==> config.mk <==
export PLATFORM = asap7
export DESIGN_NAME = line_buf_ctrl
export DESIGN_NICKNAME = d
export VERILOG_FILES = /design/src/rtl/line_buf_ctrl_pkg.sv /design/src/rtl/lb_pos_cnt.sv /design/src/rtl/line_buf_ctrl.sv
export SDC_FILE = /design/constraint.sdc
export NUM_CORES = 1
export LEC_CHECK = 0
export BUFFER_PORTS_ARGS = -buffer_cell BUFx2_ASAP7_75t_R
export CAP_MARGIN = 0
export CORE_ASPECT_RATIO = 2
export CORE_UTILIZATION = 35
export CORNER = TC
export CTS_CLUSTER_DIAMETER = 30
export CTS_CLUSTER_SIZE = 12
export DETAILED_ROUTE_END_ITERATION = 6
export PLACE_DENSITY = 0.58
export SYNTH_ARGS = -nofsm -noshare
export SYNTH_HDL_FRONTEND = slang
export SYNTH_SLANG_ARGS = --single-unit
==> constraint.sdc <==
# times in ps, capacitances in fF
create_clock -name clk -period 365 [get_ports clk]
set_input_delay 36.5 -clock clk [delete_from_list [all_inputs] [get_ports clk]]
set_output_delay 36.5 -clock clk [all_outputs]
set_load 10 [all_outputs]
==> src/rtl/line_buf_ctrl_pkg.sv <==
// rtl/line_buf_ctrl_pkg.sv - shared state encoding and constants for the line buffer sequencer
package line_buf_ctrl_pkg;

    typedef enum logic [2:0] {
        IDLE  = 3'd0,
        LBRST = 3'd1,
        CLEAR = 3'd2,
        RUN   = 3'd3,
        DONE  = 3'd4
    } state_t;

    localparam int WIN_ROWS       = 5;
    // Rows that only fill the four buffer taps before a full column exists
    localparam int PRIME_ROWS     = WIN_ROWS - 1;
    localparam int DEF_LINE_WIDTH = 114;
    localparam int DEF_ADDR_W     = 9;

endpackage

==> src/rtl/lb_pos_cnt.sv <==
// rtl/lb_pos_cnt.sv - column/row position counter with line wrap and last-pixel flag
module lb_pos_cnt
    import line_buf_ctrl_pkg::*;
#(
    parameter int LINE_WIDTH = DEF_LINE_WIDTH,
    parameter int COL_W      = DEF_ADDR_W,
    parameter int ROW_W      = 10
) (
    input  logic             clk,
    input  logic             rst_n,
    input  logic             clr,
    input  logic             inc,
    input  logic [ROW_W-1:0] rows,
    output logic [COL_W-1:0] col,
    output logic [ROW_W-1:0] row,
    output logic             last
);

    localparam logic [COL_W-1:0] LAST_COL = COL_W'(LINE_WIDTH - 1);

    logic [COL_W-1:0] r_col;
    logic [ROW_W-1:0] r_row;

    always_ff @(posedge clk) begin
        if (!rst_n || clr) begin
            r_col <= '0;
            r_row <= '0;
        end else if (inc) begin
            if (r_col == LAST_COL) begin
                r_col <= '0;
                r_row <= r_row + ROW_W'(1);
            end else begin
                r_col <= r_col + COL_W'(1);
            end
        end
    end

    assign col  = r_col;
    assign row  = r_row;
    assign last = (r_col == LAST_COL) && (r_row == rows - ROW_W'(1));

endmodule

==> src/rtl/line_buf_ctrl.sv <==
// rtl/line_buf_ctrl.sv - frame sequencer for the 4-line SRAM line buffer; optional LINE_BUF_CTRL_STALL_GUARD_EN
module line_buf_ctrl
    import line_buf_ctrl_pkg::*;
#(
    parameter int PIX_W      = 8,
    parameter int LINE_WIDTH = DEF_LINE_WIDTH,
    parameter int ADDR_W     = DEF_ADDR_W,
    parameter int ROW_W      = 10
) (
    input  logic              clk,
    input  logic              rst_n,
    input  logic              start,
    input  logic [ROW_W-1:0]  cfg_rows,
    input  logic              in_valid,
    input  logic [PIX_W-1:0]  in_data,
    output logic              in_ready,
    output logic              lb_rst,
    output logic              lb_en,
    output logic [PIX_W-1:0]  lb_wdata,
    output logic              win_valid,
    output logic [ADDR_W-1:0] win_col,
    output logic [ROW_W-1:0]  win_row,
    output logic              busy,
    output logic              frame_done,
    output logic              stall_err
);

    localparam int CLR_W = $clog2(LINE_WIDTH);

    state_t           r_state;
    logic             r_lb_rst;
    logic             r_in_ready;
    logic             r_busy;
    logic             r_frame_done;
    logic [ROW_W-1:0] r_rows;
    logic [CLR_W-1:0] r_clr_cnt;

    logic             w_xfer;
    logic             w_last;
    logic             w_cnt_clr;

    assign w_xfer    = in_valid & r_in_ready;
    assign w_cnt_clr = (r_state == LBRST);

    // Outputs are registered from the next state so they line up with r_state
    always_ff @(posedge clk) begin
        if (!rst_n) begin
            r_state      <= IDLE;
            r_lb_rst     <= 1'b1;
            r_in_ready   <= 1'b0;
            r_busy       <= 1'b0;
            r_frame_done <= 1'b0;
            r_rows       <= '0;
            r_clr_cnt    <= '0;
        end else begin
            r_lb_rst     <= 1'b0;
            r_frame_done <= 1'b0;
            case (r_state)
                IDLE: begin
                    if (start) begin
                        r_state  <= LBRST;
                        r_lb_rst <= 1'b1;
                        r_busy   <= 1'b1;
                        r_rows   <= cfg_rows;
                    end
                end
                LBRST: begin
                    r_state   <= CLEAR;
                    r_clr_cnt <= '0;
                end
                CLEAR: begin
                    if (r_clr_cnt == CLR_W'(LINE_WIDTH - 1)) begin
                        r_state    <= RUN;
                        r_in_ready <= 1'b1;
                    end else begin
                        r_clr_cnt <= r_clr_cnt + CLR_W'(1);
                    end
                end
                RUN: begin
                    if (w_xfer && w_last) begin
                        r_state      <= DONE;
                        r_in_ready   <= 1'b0;
                        r_frame_done <= 1'b1;
                    end
                end
                DONE: begin
                    r_state <= IDLE;
                    r_busy  <= 1'b0;
                end
                default: begin
                    r_state    <= IDLE;
                    r_in_ready <= 1'b0;
                    r_busy     <= 1'b0;
                end
            endcase
        end
    end

    lb_pos_cnt #(
        .LINE_WIDTH(LINE_WIDTH),
        .COL_W     (ADDR_W),
        .ROW_W     (ROW_W)
    ) u_pos_cnt (
        .clk  (clk),
        .rst_n(rst_n),
        .clr  (w_cnt_clr),
        .inc  (w_xfer),
        .rows (r_rows),
        .col  (win_col),
        .row  (win_row),
        .last (w_last)
    );

    assign in_ready   = r_in_ready;
    assign lb_rst     = r_lb_rst;
    assign lb_en      = w_xfer;
    assign lb_wdata   = w_xfer ? in_data : '0;
    assign win_valid  = w_xfer && (win_row >= ROW_W'(PRIME_ROWS));
    assign busy       = r_busy;
    assign frame_done = r_frame_done;

`ifdef LINE_BUF_CTRL_STALL_GUARD_EN
    logic [ADDR_W-1:0] r_shadow;
    logic              r_stall_err;
    logic              w_stall;
    logic              w_shadow_inc;

    assign w_stall      = r_in_ready & ~in_valid;
    assign w_shadow_inc = (r_state == CLEAR) || w_stall;

    // A stall seen with the shadow at 0 means the buffer's rst_addr has lapped into live data
    always_ff @(posedge clk) begin
        if (!rst_n) begin
            r_shadow    <= '0;
            r_stall_err <= 1'b0;
        end else begin
            if (r_state == IDLE && start) begin
                r_stall_err <= 1'b0;
            end else if (w_stall && r_shadow == '0) begin
                r_stall_err <= 1'b1;
            end
            if (r_state == LBRST) begin
                r_shadow <= '0;
            end else if (w_shadow_inc) begin
                r_shadow <= r_shadow + ADDR_W'(1);
            end
        end
    end

    assign stall_err = r_stall_err;
`else
    assign stall_err = 1'b0;
`endif

endmodule
==> run_results.csv, run 1 <==
group,metric,value,unit
status,status,"complete, no violations",
timing,relSlewSlack,53.9,%
worst_setup_path,cp-start-kind,"flop",
final_layout,drive_above_1_share,38.8,%
worst_setup_path,criticalPathCategory,"flop to flop",
placement,portBuffers,54,
worst_setup_path,r2r_end,"in_ready",
worst_setup_path,ff2ff_path_depth,7,
timing,min_period,332,ps
synth,yosys.area.top_type,"DFFHQNx1",
synth,syn-num-nets,297,
timing,rsz0062_at_grt,"no",
synth,postSynthAreaPerCell,0.124,µm²
timing,timing.hold.ws,7.97,ps
detailed_routing,wl_m3,329,µm
worst_setup_path,r2r-start,"r_rows[0]",
grt,grt_pass1_wl,1.02,mm
synth,synthFlopType,"DFFHQNx1",
synth,ys_warn_count,1,
power_and_ir_drop,switching_share,32.7,%
detailed_routing,routedWlPerCell,1.50,µm
synth,ys_seq_area_share,36.8,%
clock_tree,clock-root-buffer,"BUFx4",
synth,synthTopCellsByArea,"DFFHQNx1 (37%), XNOR2x2 (8.5%), AND3x1 (7.2%)",
synth,synth_top_area_share,36.8,%
clock_tree,cts_tree,"done",
worst_setup_path,crit_path_end_kind,"flop",
clock_tree,holdBufCountCts,0,
floorplan,design.portCount,56,
clock_tree,clock-sinks,43,
detailed_routing,dr.pass1.iters,2,
floorplan,die_h,15.9,µm
timing,setup_viol,0,
final_layout,diodes,0,
synth,synth_cells,275,
power_and_ir_drop,internal_power,0.000241,W
run,maxCapViolCount,0,
clock_tree,post_cts_resized,0,
synth,async_flop_share,0,%
clock_tree,clkTransAtPathRegs,25,ps
final_layout,layout.nets,348,
detailed_routing,num_vias,2409,
clock_tree,htreeDepth,2,
synth,synth_common_cells,"DFFHQNx1 (43), INVx1 (38), AND3x1 (28), NAND2x1 (22), OR3x1 (20)",
floorplan,die_x,8.97,µm
synth,ys_ff_latch,43,
clock_tree,clk_latency,58,ps
grt,grt-ovfl-total,0,
final_layout,multi_input_comb_area,18.9,µm²
power_and_ir_drop,clock_power_share,24.9,%
worst_setup_path,critical_path_required,420,ps
detailed_routing,vias_per_cell,5.62,
floorplan,fp-row-count,51,
power_and_ir_drop,comb_power_share,30.0,%
clock_tree,cts_buffers,5,
floorplan,core_area,95.2,µm²
worst_setup_path,path_max_fanout,4,
power_and_ir_drop,seqPwrFrac,45.1,%
final_layout,fillers,527,
power_and_ir_drop,leakage,36.9,nW
timing,fin_crit_sh,91.1,%
synth,ys_types,29,
final_layout,syn2layout_area_growth,20.9,%
placement,hpwl,512,µm
detailed_routing,ant_nets,0,
power_and_ir_drop,p_switching,0.000117,W
detailed_routing,route.m4.wl,35,µm
grt,grt_pass1_vias,2345,
placement,place.gp.congestion,0.507,
clock_tree,cts_setup_buffers,0,
worst_setup_path,worst_ep_arrival_time,387,ps
timing,max_freq,3010,MHz
synth,synthMostInstantiatedCell,"DFFHQNx1",
detailed_routing,drc,0,
worst_setup_path,r2r_setup_slack,33,ps
grt,grtUsageTotal,5.70,%
power_and_ir_drop,power_density,8700,mW/mm²
timing,final_max_slew_viol_count,0,
synth,syn-cell-area,34.0,µm²
timing,skew,3.42,ps
timing,hold_viol_final,0,
min_path,hold_class,"input port to flop",
detailed_routing,first_iter_violations,63,
power_and_ir_drop,ir_drop,1730,µV
worst_setup_path,cp-startpoint,"r_rows[0]",
detailed_routing,m2_length,227,µm
worst_setup_path,crit_end,"in_ready",
timing,setup_tns,0,ps
grt,grt_max_degree,25,
detailed_routing,finalWirelength,643,µm
floorplan,die-area,143,µm²
timing,worst_slew_pin_slew,148,ps
floorplan,initial_core_util,35.8,%
clock_tree,clockBufferDepth,2,
final_layout,seqCellArea,12.5,µm²
## routing by layer
metal | global-route usage [%] | part of all wire [%]
M3 | 12.4 | 51
M4 | 1.80 | 5.4
M7 | 0 | 0
M5 | 3.53 | 7.8
M6 | 0 | 0
M2 | 9.92 | 35
## registers in the layout (all words and copies together), names as in the netlist
register       flops
in_ready           1
r_state            3
frame_done         1
r_clr_cnt          7
u_pos_cnt.col      9
r_rows            10
busy               1
lb_rst             1
u_pos_cnt.row     10
## kinds of logic after synthesis
family	after synthesis	synth area share [%]
DFF	43	36.8
xor gates and xnor gates	20	9.46
other	1	0.128
and+or+nand+nor	117	31.8
AOI/OAI and AO/OA	44	14.3
buffers and inverters	50	7.49
## layout by cell type, fill, tap and decap left out, drive strengths merged
cell	synthesis	final
OR3	20	20
INV	38	39
AOI211	2	2
AND4	2	2
TIELO	1	1
NOR2	5	5
DFFHQN	43	43
OAI22	1	1
OA211	12	12
OA21	10	10
AND2	17	17
OAI21	5	5
XOR2	1	1
AO221	1	1
OR2	5	5
OR5	3	3
AND5	5	5
XNOR2	19	19
BUF	12	63
AOI21	2	2
AND3	28	28
AO21	10	10
AO32	1	1
NAND2	22	22
NOR3	1	1
OR4	7	7
NAND3	2	2
## metrics by stage
step	total power (W)	cell area, µm²	worst slack [ps]	cells	utilization, %
after floorplan	0.000260	34.0	36.7	275	-
after global placement	0.000275	40.2	32.4	421	42.3
after detailed placement	0.000276	40.2	29.8	421	42.3
after CTS	0.000361	41.1	31.4	429	43.2
after global routing	0.000370	41.1	21.9	429	43.2
final	0.000358	41.1	32.7	429	43.2
## power groups by stage
stage | logic (W) | clock network (W) | registers, W
CTS | 0.000108 | 0.0000913 | 0.000162
floorplan | 0.0000946 | 0 | 0.000166
global placement | 0.000108 | 0 | 0.000168
detailed placement | 0.000108 | 0 | 0.000168
global route | 0.000112 | 0.0000950 | 0.000162
finish | 0.000107 | 0.0000891 | 0.000161
## final cells by class
class | count | share of cell area [%]
sequential | 43 | 30.5
inverter | 38 | 4.04
clock inverter | 1 | 0.177
tap | 102 | 7.23
multi-input combinational | 181 | 46.0
clock buffer | 7 | 2.02
timing repair buffer | 56 | 9.99
tie | 1 | 0.106
## critical path, cell delays in order, from the launching register on
cell and delay (ps):
DFFHQNx1 66, AND4x1 45, AND5x1 49, XNOR2x2 38, OR5x1 54, OR2x2 28
AO21x1 20, AO32x1 31
## worst min-delay path by stage
stage / start / end / slack [ps] / depth (start not counted)
floorplan: rst_n / frame_done / 47 / 1
global placement: busy / busy / 70 / 2
detailed placement: busy / busy / 70 / 2
CTS: cfg_rows[8] / r_rows[8] / 6 / 2
global route: cfg_rows[0] / r_rows[0] / 4 / 2
finish: cfg_rows[7] / r_rows[7] / 8 / 2
Note: power is estimated with default switching activity, not from simulation.
==> run 2, diff against run 1 <==
Settings changed: RECOVER_POWER set to 100.
==> run 2 against run 1 <==
Wire length is the same. Sequential cell count did not move. Sequential share of layout area is essentially flat. Core utilization about the same. First-iteration DRC count did not move. Final area about the same.
==> run_results.csv, run 2 (synthesis gave the netlist of run 1 again) <==
group,metric,value,unit
status,status,"complete, no violations",
min_path,hold_path_end,"r_rows[7]",
final_layout,layout.nets,348,
final_layout,syn2layout_area_growth,20.8,%
timing,fin_crit_sh,91.1,%
grt,grt_pass1_vias,2345,
clock_tree,cts_tree,"done",
worst_setup_path,ff2ff_path_depth,7,
detailed_routing,m2_length,227,µm
final_layout,diodes,0,
floorplan,design.portCount,56,
placement,portBuffers,54,
power_and_ir_drop,seqPwrFrac,45.1,%
final_layout,drive_above_1_share,38.8,%
detailed_routing,drc,0,
grt,grt-ovfl-total,0,
worst_setup_path,worst_path_max_delay_cell,"DFFHQNx1",
worst_setup_path,critical_path.top_delay_family,"simple AND/OR/NAND/NOR gates",
detailed_routing,ant_nets,0,
power_and_ir_drop,power_density,8700,mW/mm²
detailed_routing,routedWlPerCell,1.50,µm
worst_setup_path,r2r_setup_slack,33,ps
final_layout,fillers,527,
floorplan,core_area,95.2,µm²
timing,max_freq,3010,MHz
clock_tree,clock-root-buffer,"BUFx4",
final_layout,fin_area,41.1,µm²
floorplan,die_x,8.97,µm
detailed_routing,vias_per_cell,5.62,
grt,grt_pass1_wl,1.02,mm
detailed_routing,dr.pass1.iters,2,
worst_setup_path,criticalPathCategory,"flop to flop",
floorplan,die-area,143,µm²
clock_tree,cts_setup_buffers,0,
power_and_ir_drop,ir_drop,1730,µV
final_layout,seqCellArea,12.5,µm²
worst_setup_path,slowest_delay,66,ps
placement,hpwl,512,µm
power_and_ir_drop,switching_share,32.7,%
worst_setup_path,cp-start-kind,"flop",
worst_setup_path,path_buf_inv,0,
grt,grt_max_degree,25,
min_path,hold_path_depth,2,
final_layout,final_common_cell,"BUFx2",
worst_setup_path,path_max_fanout,4,
final_layout,multi_input_comb_area,18.9,µm²
clock_tree,post_cts_resized,0,
clock_tree,clkTransAtPathRegs,25,ps
worst_setup_path,crit_chain,"AND4x1, AND5x1, XNOR2x2, OR5x1, OR2x2, AO21x1, AO32x1",
timing,final_max_slew_viol_count,0,
floorplan,die_h,15.9,µm
placement,dp_worst_setup_slack,29.8,ps
timing,skew,3.42,ps
timing,rsz0062_at_grt,"no",
timing,min_period,332,ps
power_and_ir_drop,clock_power_share,24.9,%
power_and_ir_drop,p_switching,0.000117,W
clock_tree,clock-sinks,43,
timing,fin_ws,32.7,ps
placement,placed_area,40.2,µm²
worst_setup_path,r2r_end,"in_ready",
worst_setup_path,r2r-start,"r_rows[0]",
worst_setup_path,critical_path_required,420,ps
final_layout,final_cell_mix,"BUFx2 (55), DFFHQNx1 (43), INVx1 (38)",
detailed_routing,first_iter_violations,63,
detailed_routing,route.m4.wl,35,µm
timing,relSlewSlack,53.9,%
detailed_routing,routed.top_layer,"M5",
floorplan,initial_core_util,35.8,%
grt,grtUsageTotal,5.70,%
timing,setup_viol,0,
min_path,worstHoldStart,"cfg_rows[7]",
min_path,hold_class,"input port to flop",
power_and_ir_drop,leakage,36.9,nW
clock_tree,clockBufferDepth,2,
timing,hold_viol_final,0,
clock_tree,htreeDepth,2,
clock_tree,holdBufCountCts,0,
detailed_routing,finalWirelength,643,µm
timing,setup_tns,0,ps
clock_tree,cts_buffers,5,
power_and_ir_drop,comb_power_share,30.0,%
floorplan,fp-row-count,51,
detailed_routing,wl_m3,329,µm
run,maxCapViolCount,0,
detailed_routing,num_vias,2409,
worst_setup_path,crit_path_end_kind,"flop",
timing,worst_slew_pin_slew,148,ps
placement,place.gp.congestion,0.507,
clock_tree,clk_latency,58,ps
worst_setup_path,worst_ep_arrival_time,387,ps
power_and_ir_drop,internal_power,0.000241,W
[run 2: cell types whose count changed in the layout (fill, tap and decap cells not counted)]
cell / delta
BUFx2: +1
BUFx3: -1
[run 2: worst max-delay path by stage]
| stage | from | to | slack [ps] | depth (start not counted) |
|---|---|---|---|---|
| global route | r_rows[0] | in_ready | 22 | 7 |
| floorplan | r_rows[1] | frame_done | 37 | 6 |
| CTS | r_rows[0] | in_ready | 31 | 7 |
| global placement | r_rows[0] | frame_done | 32 | 6 |
| detailed placement | r_rows[0] | r_state[2] | 30 | 6 |
| finish | r_rows[0] | in_ready | 33 | 7 |
[run 2: power by group through the flow]
stage,clock network [W],registers (W),logic [W]
floorplan,0,0.000166,0.0000946
global route,0.0000950,0.000162,0.000112
global placement,0,0.000168,0.000108
CTS,0.0000913,0.000162,0.000108
finish,0.0000891,0.000161,0.000107
detailed placement,0,0.000168,0.000108
[run 2: worst register-to-register path, stage delays in order (launching register included)]
cell	delay, ps
DFFHQNx1	66
AND4x1	45
AND5x1	49
XNOR2x2	38
OR5x1	54
OR2x2	28
AO21x1	20
AO32x1	31
[run 2: routing by layer]
layer	vias up	track usage [%]
M7	-	0
M5	0	3.53
M3	78	12.4
M2	1258	9.92
M4	44	1.80
M1	1029	-
M6	0	0
[run 2: final cells by class]
type | instances | area share, %
inverter | 38 | 4.04
clock buffer | 7 | 2.02
tie | 1 | 0.106
tap | 102 | 7.23
timing repair buffer | 56 | 9.96
multi-input combinational | 181 | 46.0
clock inverter | 1 | 0.177
sequential | 43 | 30.5
[run 2: stage by stage]
step / hold slack (ps) / power (W) / utilization (%) / std cells
finish: 7.97 / 0.000358 / 43.2 / 429
floorplan: 47.0 / 0.000260 / - / 275
detailed placement: 69.6 / 0.000276 / 42.3 / 421
CTS: 6.22 / 0.000361 / 43.2 / 429
global route: 4.18 / 0.000370 / 43.2 / 429
global placement: 69.6 / 0.000275 / 42.3 / 421
==> run 3, diff against run 2 <==
Settings changed: CELL_PAD_IN_SITES_DETAIL_PLACEMENT set to 0, CELL_PAD_IN_SITES_GLOBAL_PLACEMENT set to 1, CORE_ASPECT_RATIO 2 to 0.75, PLACE_DENSITY 0.58 to 0.7, SYNTH_HIERARCHICAL set to 1, SYNTH_MINIMUM_KEEP_SIZE set to 0.
==> run 3 against run 2 <==
Setup slack got worse by 14 ps. Final area up 0.32%. Sequential power decreased by 7%. Sequential share of layout area is 0.097 points lower. Wire length increased by 7.5%. Synthesized area rose by 4.2%. Global-route usage rose by 0.25 points. Clock power fell by 18%. Maximum frequency shrank 4.1%. Register-to-register slack got worse by 14 ps. Final cell count fell by 5.1%.
==> run_results.csv, run 3 <==
group,metric,value,unit
timing,relSlewSlack,75.3,%
worst_setup_path,r2r_end,"r_state[0]",
floorplan,die_x,13.6,µm
synth,synth_cells,287,
timing,setup_viol,0,
worst_setup_path,path_max_fanout,5,
floorplan,die-area,146,µm²
final_layout,final_cell_mix,"BUFx2 (59), INVx1 (47), DFFHQNx1 (43)",
synth,yosys.area.top_type,"DFFHQNx1",
worst_setup_path,r2r-start,"r_rows[4]",
synth,async_flop_share,0,%
final_layout,final_core_util,41.3,%
floorplan,fp-row-count,32,
detailed_routing,finalWirelength,691,µm
final_layout,drive_above_1_share,41.1,%
worst_setup_path,worst_ep_arrival_time,392,ps
placement,portBuffers,54,
clock_tree,clock-sinks,43,
clock_tree,clockBufferDepth,2,
grt,grt_pass1_vias,2450,
floorplan,die_h,10.7,µm
power_and_ir_drop,ir_drop,1580,µV
min_path,hold_path_end,"r_rows[9]",
synth,synth_common_cells,"INVx1 (46), DFFHQNx1 (43), AND3x1 (28), AND2x2 (19), AO21x1 (17)",
clock_tree,holdBufCountCts,0,
detailed_routing,vias_per_cell,6.14,
clock_tree,post_cts_resized,0,
final_layout,syn2layout_area_growth,16.3,%
timing,min_period,347,ps
final_layout,diodes,0,
run,maxCapViolCount,0,
synth,ys_seq_area_share,35.3,%
min_path,hold_path_depth,2,
floorplan,initial_core_util,35.5,%
worst_setup_path,r2r_setup_slack,18,ps
timing,hold_viol_final,0,
synth,synthTopCellsByArea,"DFFHQNx1 (35%), AND3x1 (6.9%), XNOR2x2 (5.9%)",
grt,grt_max_degree,23,
detailed_routing,routedWlPerCell,1.70,µm
floorplan,core_area,99.8,µm²
synth,ys_types,36,
power_and_ir_drop,p_total,0.000292,W
worst_setup_path,cp-start-kind,"flop",
grt,grt_pass1_wl,1.12,mm
clock_tree,htreeDepth,2,
clock_tree,cts_buffers,5,
detailed_routing,num_vias,2498,
grt,grtUsageTotal,5.96,%
worst_setup_path,crit_path_end_kind,"flop",
clock_tree,clock-root-buffer,"BUFx4",
synth,syn-cell-area,35.5,µm²
power_and_ir_drop,power_density,7070,mW/mm²
timing,skew,3.45,ps
power_and_ir_drop,leakage,39.0,nW
synth,ys_warn_count,33,
detailed_routing,ant_nets,0,
final_layout,layout.nets,365,
worst_setup_path,ff2ff_path_depth,9,
timing,fin_crit_sh,94.9,%
timing,setup_tns,0,ps
clock_tree,cts_setup_buffers,0,
detailed_routing,dr.pass1.iters,3,
clock_tree,cts_tree,"done",
synth,synthMostInstantiatedCell,"INVx1",
worst_setup_path,critical_path_required,410,ps
detailed_routing,drc,0,
worst_setup_path,criticalPathCategory,"flop to flop",
grt,grt-ovfl-total,0,
floorplan,design.portCount,56,
placement,place.gp.congestion,0.525,
min_path,worstHoldStart,"cfg_rows[9]",
clock_tree,clkTransAtPathRegs,25,ps
detailed_routing,first_iter_violations,43,
synth,synthFlopType,"DFFHQNx1",
final_layout,final_common_cell,"BUFx2",
synth,syn-num-nets,309,
status,status,"complete, no violations",
timing,rsz0062_at_grt,"no",
min_path,hold_class,"input port to flop",
synth,ys_ff_latch,43,
placement,hpwl,540,µm
clock_tree,clk_latency,56,ps
timing,worst_slew_pin_slew,79.2,ps
timing,max_freq,2890,MHz
synth,synth_top_area_share,35.3,%
timing,final_max_slew_viol_count,0,
synth,postSynthAreaPerCell,0.124,µm²
==> run 3: changes by cell type after synthesis, moves of 3 or more <==
cell	change
OA21x2	-7
XNOR2x2	-5
BUFx6f	+3
AO21x1	+7
INVx1	+8
NAND2x1	-10
OA211x2	+3
XOR2x2	+8
OR3x1	-5
==> run 3: how the worst max path moves through the flow <==
stage | cells after the start | to | slack (ps) | from
6_report | 9 | r_state[0] | 18 | r_rows[4]
4_1_cts | 9 | r_state[0] | 19 | r_rows[4]
2_1_floorplan | 9 | frame_done | 22 | r_rows[0]
5_1_grt | 9 | frame_done | 8 | r_rows[4]
3_5_place_dp | 9 | r_state[0] | 18 | r_rows[4]
3_3_place_gp | 9 | r_state[0] | 21 | r_rows[4]
==> run 3: routing by layer <==
layer  GRT usage, %  vias to the layer above  wire [µm]
M4             3.18                       25         65
M7                0                        -          0
M6                0                        0          0
M3             10.5                       93        292
M2             13.8                     1302        309
M1                -                     1078          -
M5             1.86                        0         23
==> run 3: power by group <==
part / internal, W / switching [W] / total [W]
combinational: 0.0000356 / 0.0000334 / 0.0000690
sequential: 0.000147 / 0.00000295 / 0.000150
clock: 0.0000288 / 0.0000444 / 0.0000732
==> run 3: worst max-delay path: stages, from the launching register on <==
cell,delay [ps]
DFFHQNx1,53
INVx1,12
OR5x1,63
OR3x1,36
XNOR2x2,26
AND5x1,23
OA211x2,38
NAND2x1,21
AND4x2,40
OA21x2,23
==> run 3: cell families after synthesis <==
family	Yosys count	synth area share, %
adder cells (fa/ha/maj)	1	0.370
AND/OR/NAND/NOR	107	28.3
AO/OA/AOI/OAI	52	16.6
buffers and inverters	61	9.41
XOR/XNOR	22	9.94
other	1	0.123
flip-flops	43	35.3
==> run 3: stage by stage <==
stage	std cells	instance area [µm²]	hold WS [ps]	worst slack [ps]
6_report	407	41.3	9.32	18.5
5_1_grt	407	41.3	6.46	8.28
4_1_cts	407	41.5	8.64	19.0
3_5_place_dp	400	40.8	70.4	18.0
3_3_place_gp	400	40.8	68.7	20.7
2_1_floorplan	287	35.5	55.9	21.8
==> run 3: layout make-up <==
| type | instances | area, µm² |
|---|---|---|
| tie cells | 1 | 0.0437 |
| clock buffers | 6 | 0.583 |
| well taps | 64 | 1.87 |
| inverters | 47 | 2.06 |
| clock inverters | 1 | 0.0729 |
| multi-input cells | 182 | 19.4 |
| fillers | 544 | 58.6 |
| repair buffers | 63 | 4.67 |
| flip-flops and latches | 43 | 12.5 |
